--- config.mk ---
export PLATFORM = ihp-sg13g2
export DESIGN_NAME = adc_responder_flat
export DESIGN_NICKNAME = d
export VERILOG_FILES = /design/src/rtl/adc_responder_if.sv /design/src/rtl/adc_responder.sv /design/src/flat_wrapper.sv
export SDC_FILE = /design/constraint.sdc
export NUM_CORES = 1
export LEC_CHECK = 0
export ABC_AREA = 1
export BUFFER_PORTS_ARGS = -buffer_cell sg13g2_buf_1
export CAP_MARGIN = 20
export CELL_PAD_IN_SITES_DETAIL_PLACEMENT = 1
export CELL_PAD_IN_SITES_GLOBAL_PLACEMENT = 1
export CORE_MARGIN = 22
export CORE_UTILIZATION = 39
export CTS_CLUSTER_SIZE = 6
export DETAILED_ROUTE_END_ITERATION = 8
export PLACE_DENSITY_LB_ADDON = 0.1
export SLEW_MARGIN = 40
export SYNTH_ARGS = -nofsm -noshare
export SYNTH_HDL_FRONTEND = slang
export SYNTH_SLANG_ARGS = --single-unit
--- constraint.sdc ---
create_clock -name clk -period 1.1 [get_ports clk]
set_clock_uncertainty 0.05 [all_clocks]
set_input_delay 0.22 -clock clk [delete_from_list [all_inputs] [get_ports clk]]
set_output_delay 0.22 -clock clk [all_outputs]
set_load 0.1 [all_outputs]
--- src/rtl/adc_responder_if.sv ---
// rtl/adc_responder_if.sv - serial ADC bus between a master and the responder
interface adc_responder_if;
    logic ADC_SCLK;
    logic CS_N;
    logic ADC_SADDR;
    logic ADC_SDAT;
    logic sdat_oe;

    modport master (
        output ADC_SCLK,
        output CS_N,
        output ADC_SADDR,
        input  ADC_SDAT,
        input  sdat_oe
    );

    modport slave (
        input  ADC_SCLK,
        input  CS_N,
        input  ADC_SADDR,
        output ADC_SDAT,
        output sdat_oe
    );
endinterface

--- src/rtl/adc_responder.sv ---
// rtl/adc_responder.sv - oversampled serial ADC slave returning 12-bit channel samples
module adc_responder #(
    parameter int SYNC_STAGES = 2
) (
    input  logic                clk,
    input  logic                rst_n,
    adc_responder_if.slave      adc,
    input  logic [95:0]         chan_data,
    output logic [2:0]          cur_ch,
    output logic [2:0]          addr_rx,
    output logic                frame_done
);

    typedef enum logic {
        ST_IDLE,
        ST_ACTIVE
    } state_t;

    logic [SYNC_STAGES-1:0] sclk_sync_q;
    logic [SYNC_STAGES-1:0] cs_sync_q;
    logic [SYNC_STAGES-1:0] saddr_sync_q;
    logic                   sclk_prev_q;
    logic                   cs_prev_q;
    logic                   saddr_q;
    logic                   sclk_rise_q;
    logic                   sclk_fall_q;
    logic                   cs_rise_q;
    logic                   cs_fall_q;
    logic                   seen_q;
    logic                   armed_q;

    logic sclk_s;
    logic cs_s;
    logic saddr_s;

    assign sclk_s  = sclk_sync_q[SYNC_STAGES-1];
    assign cs_s    = cs_sync_q[SYNC_STAGES-1];
    assign saddr_s = saddr_sync_q[SYNC_STAGES-1];

    // Edge pulses are registered once more so every action lands SYNC_STAGES+2 clocks after the raw edge.
    // armed_q blocks the false CS_N fall seen while the reset-high synchronizer drains into a low CS_N.
    always_ff @(posedge clk or negedge rst_n) begin
        if (!rst_n) begin
            sclk_sync_q  <= '0;
            cs_sync_q    <= '1;
            saddr_sync_q <= '0;
            sclk_prev_q  <= 1'b0;
            cs_prev_q    <= 1'b1;
            saddr_q      <= 1'b0;
            sclk_rise_q  <= 1'b0;
            sclk_fall_q  <= 1'b0;
            cs_rise_q    <= 1'b0;
            cs_fall_q    <= 1'b0;
            seen_q       <= 1'b0;
            armed_q      <= 1'b0;
        end else begin
            sclk_sync_q  <= {sclk_sync_q[SYNC_STAGES-2:0], adc.ADC_SCLK};
            cs_sync_q    <= {cs_sync_q[SYNC_STAGES-2:0], adc.CS_N};
            saddr_sync_q <= {saddr_sync_q[SYNC_STAGES-2:0], adc.ADC_SADDR};
            sclk_prev_q  <= sclk_s;
            cs_prev_q    <= cs_s;
            saddr_q      <= saddr_s;
            sclk_rise_q  <= sclk_s & ~sclk_prev_q;
            sclk_fall_q  <= ~sclk_s & sclk_prev_q;
            cs_rise_q    <= cs_s & ~cs_prev_q;
            cs_fall_q    <= ~cs_s & cs_prev_q;
            seen_q       <= 1'b1;
            armed_q      <= armed_q | (seen_q & cs_sync_q[0]);
        end
    end

    state_t      state_q, state_d;
    logic [3:0]  rise_cnt_q, rise_cnt_d;
    logic [3:0]  fall_cnt_q, fall_cnt_d;
    logic [14:0] shift_q, shift_d;
    logic        sdat_q, sdat_d;
    logic [2:0]  addr_cap_q, addr_cap_d;
    logic [2:0]  addr_rx_q, addr_rx_d;
    logic [2:0]  cur_ch_q, cur_ch_d;
    logic        frame_done_q, frame_done_d;

    logic [6:0]  sample_base;
    logic [11:0] sample;

    always_comb begin
        sample_base = 7'(cur_ch_q) * 7'd12;
        sample      = chan_data[sample_base +: 12];
    end

    always_ff @(posedge clk or negedge rst_n) begin
        if (!rst_n) begin
            state_q      <= ST_IDLE;
            rise_cnt_q   <= 4'd0;
            fall_cnt_q   <= 4'd0;
            shift_q      <= '0;
            sdat_q       <= 1'b0;
            addr_cap_q   <= 3'd0;
            addr_rx_q    <= 3'd0;
            cur_ch_q     <= 3'd0;
            frame_done_q <= 1'b0;
        end else begin
            state_q      <= state_d;
            rise_cnt_q   <= rise_cnt_d;
            fall_cnt_q   <= fall_cnt_d;
            shift_q      <= shift_d;
            sdat_q       <= sdat_d;
            addr_cap_q   <= addr_cap_d;
            addr_rx_q    <= addr_rx_d;
            cur_ch_q     <= cur_ch_d;
            frame_done_q <= frame_done_d;
        end
    end

    // The word's MSB is always 0 at load, so only the lower 15 bits are stored and sdat_q carries the MSB.
    always_comb begin
        state_d      = state_q;
        rise_cnt_d   = rise_cnt_q;
        fall_cnt_d   = fall_cnt_q;
        shift_d      = shift_q;
        sdat_d       = sdat_q;
        addr_cap_d   = addr_cap_q;
        addr_rx_d    = addr_rx_q;
        cur_ch_d     = cur_ch_q;
        frame_done_d = 1'b0;

        if (cs_rise_q) begin
            state_d    = ST_IDLE;
            rise_cnt_d = 4'd0;
            fall_cnt_d = 4'd0;
            cur_ch_d   = 3'd0;
            sdat_d     = 1'b0;
        end else if (cs_fall_q && armed_q) begin
            state_d    = ST_ACTIVE;
            shift_d    = {3'b000, sample};
            rise_cnt_d = 4'd0;
            fall_cnt_d = 4'd0;
            sdat_d     = 1'b0;
        end else if (state_q == ST_ACTIVE) begin
            if (sclk_fall_q) begin
                if (fall_cnt_q == 4'd15) begin
                    shift_d    = {3'b000, sample};
                    sdat_d     = 1'b0;
                    fall_cnt_d = 4'd0;
                end else begin
                    sdat_d     = shift_q[14];
                    shift_d    = {shift_q[13:0], 1'b0};
                    fall_cnt_d = fall_cnt_q + 4'd1;
                end
            end
            if (sclk_rise_q) begin
                case (rise_cnt_q)
                    4'd2:    addr_cap_d[2] = saddr_q;
                    4'd3:    addr_cap_d[1] = saddr_q;
                    4'd4:    addr_cap_d[0] = saddr_q;
                    default: ;
                endcase
                if (rise_cnt_q == 4'd15) begin
                    addr_rx_d    = addr_cap_q;
                    cur_ch_d     = addr_cap_q;
                    frame_done_d = 1'b1;
                    rise_cnt_d   = 4'd0;
                end else begin
                    rise_cnt_d = rise_cnt_q + 4'd1;
                end
            end
        end
    end

    assign adc.ADC_SDAT = sdat_q;
    assign adc.sdat_oe  = (state_q == ST_ACTIVE);
    assign cur_ch       = cur_ch_q;
    assign addr_rx      = addr_rx_q;
    assign frame_done   = frame_done_q;

endmodule
--- src/flat_wrapper.sv ---
// flat-port wrapper written by rule: the top's interface ports become plain ports
module adc_responder_flat 
#(
    parameter int SYNC_STAGES = 2
)
  (clk, rst_n, chan_data, cur_ch, addr_rx, frame_done, adc_ADC_SCLK, adc_CS_N, adc_ADC_SADDR, adc_ADC_SDAT, adc_sdat_oe);
  adc_responder_if adc_i ();
  input  logic clk;
  input  logic rst_n;
  input  logic [95:0] chan_data;
  output logic [2:0] cur_ch;
  output logic [2:0] addr_rx;
  output logic frame_done;
  input wire logic [$bits(adc_i.ADC_SCLK)-1:0] adc_ADC_SCLK;
  input wire logic [$bits(adc_i.CS_N)-1:0] adc_CS_N;
  input wire logic [$bits(adc_i.ADC_SADDR)-1:0] adc_ADC_SADDR;
  output wire logic [$bits(adc_i.ADC_SDAT)-1:0] adc_ADC_SDAT;
  output wire logic [$bits(adc_i.sdat_oe)-1:0] adc_sdat_oe;
  assign adc_i.ADC_SCLK = adc_ADC_SCLK;
  assign adc_i.CS_N = adc_CS_N;
  assign adc_i.ADC_SADDR = adc_ADC_SADDR;
  assign adc_ADC_SDAT = adc_i.ADC_SDAT;
  assign adc_sdat_oe = adc_i.sdat_oe;
  adc_responder #(.SYNC_STAGES(SYNC_STAGES)) u_core (.clk(clk), .rst_n(rst_n), .adc(adc_i), .chan_data(chan_data), .cur_ch(cur_ch), .addr_rx(addr_rx), .frame_done(frame_done));
endmodule
Yosys cells after proc, flatten, opt, wreduce, memory -nomap -nowiden
Cells that the tools add are included.
{"block": "word_totals", "reg_bits": 50, "input_bits": 101, "output_inout_bits": 9, "elab_cells": 94}
{"block": "classes", "addsub": 2, "n_mul": 1, "eq_ne": 6, "n_shift": 1, "n_mux": 31, "n_bitwise": 12, "n_reduce_logical": 18}
{"op": "96-bit by 8-bit variable part select with 12-bit output", "n": 1}
{"op": "15-bit two-way mux", "n": 4}
{"op": "4-bit two-way mux", "n": 10}
{"op": "5-bit AND reduction", "n": 4}
{"op": "3-bit two-way mux", "n": 5}
{"op": "1-bit two-way mux", "n": 12}
{"op": "2-bit nonzero test", "n": 6}
{"op": "3-bit nonzero test", "n": 3}
{"op": "4-bit by 1-bit adder with 4-bit output (second input constant)", "n": 2}
{"op": "4-bit by 2-bit == test with 1-bit output (second input constant)", "n": 2}
{"op": "4-bit == test (second input constant)", "n": 2}
{"op": "1-bit inverter", "n": 6}
{"op": "1-bit bitwise AND", "n": 5}
{"op": "3-bit by 2-bit multiplier with 5-bit output (second input constant)", "n": 1}
{"op": "4-bit by 3-bit == test with 1-bit output (second input constant)", "n": 1}
{"op": "2-bit AND reduction", "n": 2}
{"op": "4-bit AND reduction", "n": 1}
{"op": "3-bit AND reduction", "n": 1}
{"op": "2-bit by 1-bit != test with 1-bit output (second input constant)", "n": 1}
{"op": "1-bit logical AND", "n": 1}
{"op": "1-bit bitwise OR", "n": 1}

Depth between registers and ports, before layout
{"block": "logic_depth", "word_depth": 6, "mapped_depth": 9}

Worst setup path before layout
Ideal clock, no wire load.
{"block": "synth_timing", "path_kind": "reg-to-reg", "from": "register u_core.state_q (netlist: u_core.adc.sdat_oe)", "to": "register u_core.shift_q[10]", "arrival_ps": 1101, "t_required_ps": 933, "setup_slack_ps": -168, "path_stages_with_launch": 8, "path_buffers": 1, "path_cell_list": "dfrbpq_1 > nand2_2 > a21oi_2 > inv_2 > nor2_1 > buf_2 > nand3_1 > nand2_1"}
{"block": "synth_between", "elab_chain_len": 2}
{"item": "start: declaration", "line": "adc_responder.sv:72", "rtl": "state_t state_q, state_d;"}
{"item": "start signal: assignment", "line": "adc_responder.sv:102", "rtl": "state_q <= state_d;"}
{"item": "2-bit nonzero test (no line)"}
{"item": "3-bit AND reduction (no line)"}
{"item": "end signal: assignment", "line": "adc_responder.sv:105", "rtl": "shift_q <= shift_d;"}
{"item": "end: declaration", "line": "adc_responder.sv:75", "rtl": "logic [14:0] shift_q, shift_d;"}
No other way between the ends.
A chain may end at the register's enable or synchronous reset.

Worst setup path after layout
{"block": "layout_timing", "from": "register u_core.rise_cnt_q[0]", "to": "register u_core.addr_rx_q[0] (netlist: u_core.addr_rx[0])"}
{"block": "layout_between", "elab_chain_len": 2}
{"item": "start: declaration", "line": "adc_responder.sv:73", "rtl": "logic [3:0] rise_cnt_q, rise_cnt_d;"}
{"item": "start signal: assignment", "line": "adc_responder.sv:103", "rtl": "rise_cnt_q <= rise_cnt_d;"}
{"item": "4-bit == test", "line": "adc_responder.sv:157", "rtl": "if (rise_cnt_q == 4'd15) begin"}
{"item": "5-bit AND reduction (no line)"}
{"item": "end signal: assignment", "line": "adc_responder.sv:108", "rtl": "addr_rx_q <= addr_rx_d;"}
{"item": "end: declaration", "line": "adc_responder.sv:78", "rtl": "logic [2:0] addr_rx_q, addr_rx_d;"}
No other way between the ends.

==> results.md <==
* CP Data Arrival Time at 1160 ps
* Die width at 161 um
* Syn Nets at 494
* N_taps at 0
* DRT antenna net count at 0
* Outcome: complete, no violations
* WS Path Type: reg2reg
* Max frequency at 914 MHz
* Post-route DRC at 0
* Die area at 25800 sq um
* Tightest Hold Check Type: in2reg
* Global Route Metal4 Usage at 0.00124
* Die Ht at 161 um
* Total number of vias at 3123
* Most common cell after layout, fill and taps aside: buf_1
* Commonest non-fill, non-tap cells in the layout: 143 x buf_1, 63 x nand3_1, 54 x inv_1, 44 x dfrbpq_1, 43 x nand2b_1
* Sequential-to-total area share from yosys stat at 0.462
* Maxcap violations at 0
* First drt pass iteration count at 4
* Fin cells at 571
* FF+latch area at 2460 sq um
* Vias per inst at 5.47
* R2R Setup Slk at 6 ps
* R2R Path Start: u_core.rise_cnt_q[0]$_DFFE_PN0P_
* Post-synth top area share at 0.462
* Req. time, crit path at 1160 ps
* Mapped cell area at 5310 sq um
* Synth top area cells: dfrbpq_1 46%, nand3_1 11%, nand2b_1 7.4%, a21oi_1 7.0%, o21ai_1 6.8%
* Yosys cell types at 21
* Maximum VDD drop at 8410 uV
* Leak at 363 nW
* Hold Fails Final Rpt at 0
* Ant diodes at 0
* Crit share post-route at 0.995
* Fin crit period at 1090 ps
* H-tree levels at 3
* Synthesized area per cell at 13.5 sq um
* Initial antenna violation count at 0
* RSZ-0062 raised after global routing: yes
* Filler cells at 997
* DRT iter0 DRCs at 99
* Slew Limit Fails at 0
* Worst slew pin tran at 221 ps
* Area grow syn2layout at 30.7%
* Pin count of the biggest net entering global routing at 9
* Dpl cell area at 6520 sq um
* CTS tree: done
* Placed Cells at 541
* Yosys top cell by area: dfrbpq_1
* Clock transition at path regs at 50 ps
* Mapped Cells at 393
* Routed WL at 14100 um
* Worst setup startpoint: u_core.rise_cnt_q[0]$_DFFE_PN0P_
* CTS Buf Count at 9
* RePlAce Congestion at 0.547
* Worst-case clock buffer depth at 2
* First-pass GRT wire length at 21600 um
* Max FO, Critical Path at 5
* Global Route Metal3 Usage at 0.107
* IO Pins at 110
* Grt ovf at 0
* Worst-Skew Late Latency at 230 ps
* DP HPWL at 11700 um
* Power per standard cell area at 565 nW/um^2
* Hold Crit Start: adc_CS_N
* Final Util at 0.526
* Layer with the highest usage: Metal2
* YS warnings at 1
* Overall global routing resource usage at 0.0735
* Crit start category: register
* Core ar. at 13200 sq um
* Cell area after layout at 6930 sq um
* Ratio of cells with drive above 1 in the final layout at 0.130
* I/O Buffers at 109
* Wirelength per Cell at 24.7 um
* Clk root buf: buf_4
* Flops & latches, synth at 50
* Endpoints failing setup at 0
* Area of the multi-input gates at 2410 sq um
* Vias in the first global route at 3334
* Nets at 668
* Max-fanout violation count at 0
* Metal2 usage at 0.196
* Rel. slew slack at 0.912
* Critical Path End Type: register
* Initial core utilization at 0.403
* Site Rows at 30
* Clock sinks at 50
## power by group
| part | switching, mW | internal, mW |
|---|---|---|
| sequential | 0.0629 | 2.69 |
| combinational | 0.229 | 0.225 |
| clock | 0.394 | 0.318 |
| total | 0.686 | 3.23 |
## flip-flops by register name, summed over array words and instances, names as in the netlist, 2 cells and up
signal and flops:
u_core.addr_cap_q 3, u_core.addr_rx 3, u_core.cur_ch 3, u_core.rise_cnt_q 4
u_core.saddr_sync_q 2, u_core.sclk_sync_q 2, u_core.cs_sync_q 2, u_core.fall_cnt_q 4
u_core.shift_q 15
## synth_stat cells
master,number
nand3_1,63
dfrbpq_1,50
inv_1,50
nand2b_1,43
a21oi_1,41
o21ai_1,40
nand2_1,39
nor2b_1,16
buf_1,10
nor2_1,10
buf_2,9
nor2_2,5
inv_2,4
nand2_2,4
nand3b_1,2
nor3_1,2
a21o_1,1
a21oi_2,1
a221oi_1,1
and3_1,1
tiehi,1
## final timing paths
path,to,cells after the start
setup reg to reg,u_core.addr_rx[0]$_DFFE_PN0P_,8
hold / removal,u_core.cs_sync_q[0]$_DFF_PN1_,2
setup / recovery,u_core.addr_rx[0]$_DFFE_PN0P_,8
max in group asynchronous,u_core.shift_q[7]$_DFFE_PN0P_,3
min in group asynchronous,u_core.cs_sync_q[1]$_DFF_PN1_,2
hold reg to reg,u_core.saddr_q$_DFF_PN0_,0
## metal layers
metal,vias up,share of wire,routed length [um]
Metal5,-,0,0
Metal3,36,0.40,5580
Metal2,1421,0.59,8260
Metal4,0,0.017,238
Metal1,1666,-,-
## area by class of cell
cell class                 count  area share
sequential                    50       0.355
multi-input combinational    269       0.348
timing repair buffer         182       0.228
inverter                      54      0.0445
clock buffer                   9      0.0188
clock inverter                 6     0.00471
tie                            1     0.00105
## critical path, stage by stage (launching register included)
cell	delay [ps]
dfrbpq_2	210
nand2_2	80
inv_2	50
nand2_2	70
nor2_2	70
nand3b_1	140
nor2_2	150
buf_2	110
o21ai_1	50
## stage by stage
step	total power, mW	hold slack (ps)	setup TNS, ps	setup slack [ps]
after detailed placement	3.23	137	-43.7	-18.0
after global placement	3.21	136	0	37.0
after CTS	3.93	7.82	0	3.37
after floorplan	3.03	134	0	9.02
after global routing	4.06	17.7	-447	-90.7
final	3.92	43.7	0	5.75
## what timing repair did
item / 4_1_cts / 5_1_grt
gates resized for setup: 5 / 19
pin swaps: 1 / 7
hold endpoints to repair: 0 / 2
setup buffers: 2 / 14
setup endpoints to repair: 14 / 20
hold buffers: 0 / 2
## cell families after synthesis
kind of cell,synth area share
compound gates,0.146
buf+inv,0.0858
flops,0.462
other cells,0.00137
simple gates,0.305
Power figures use the tool's default switching activity.
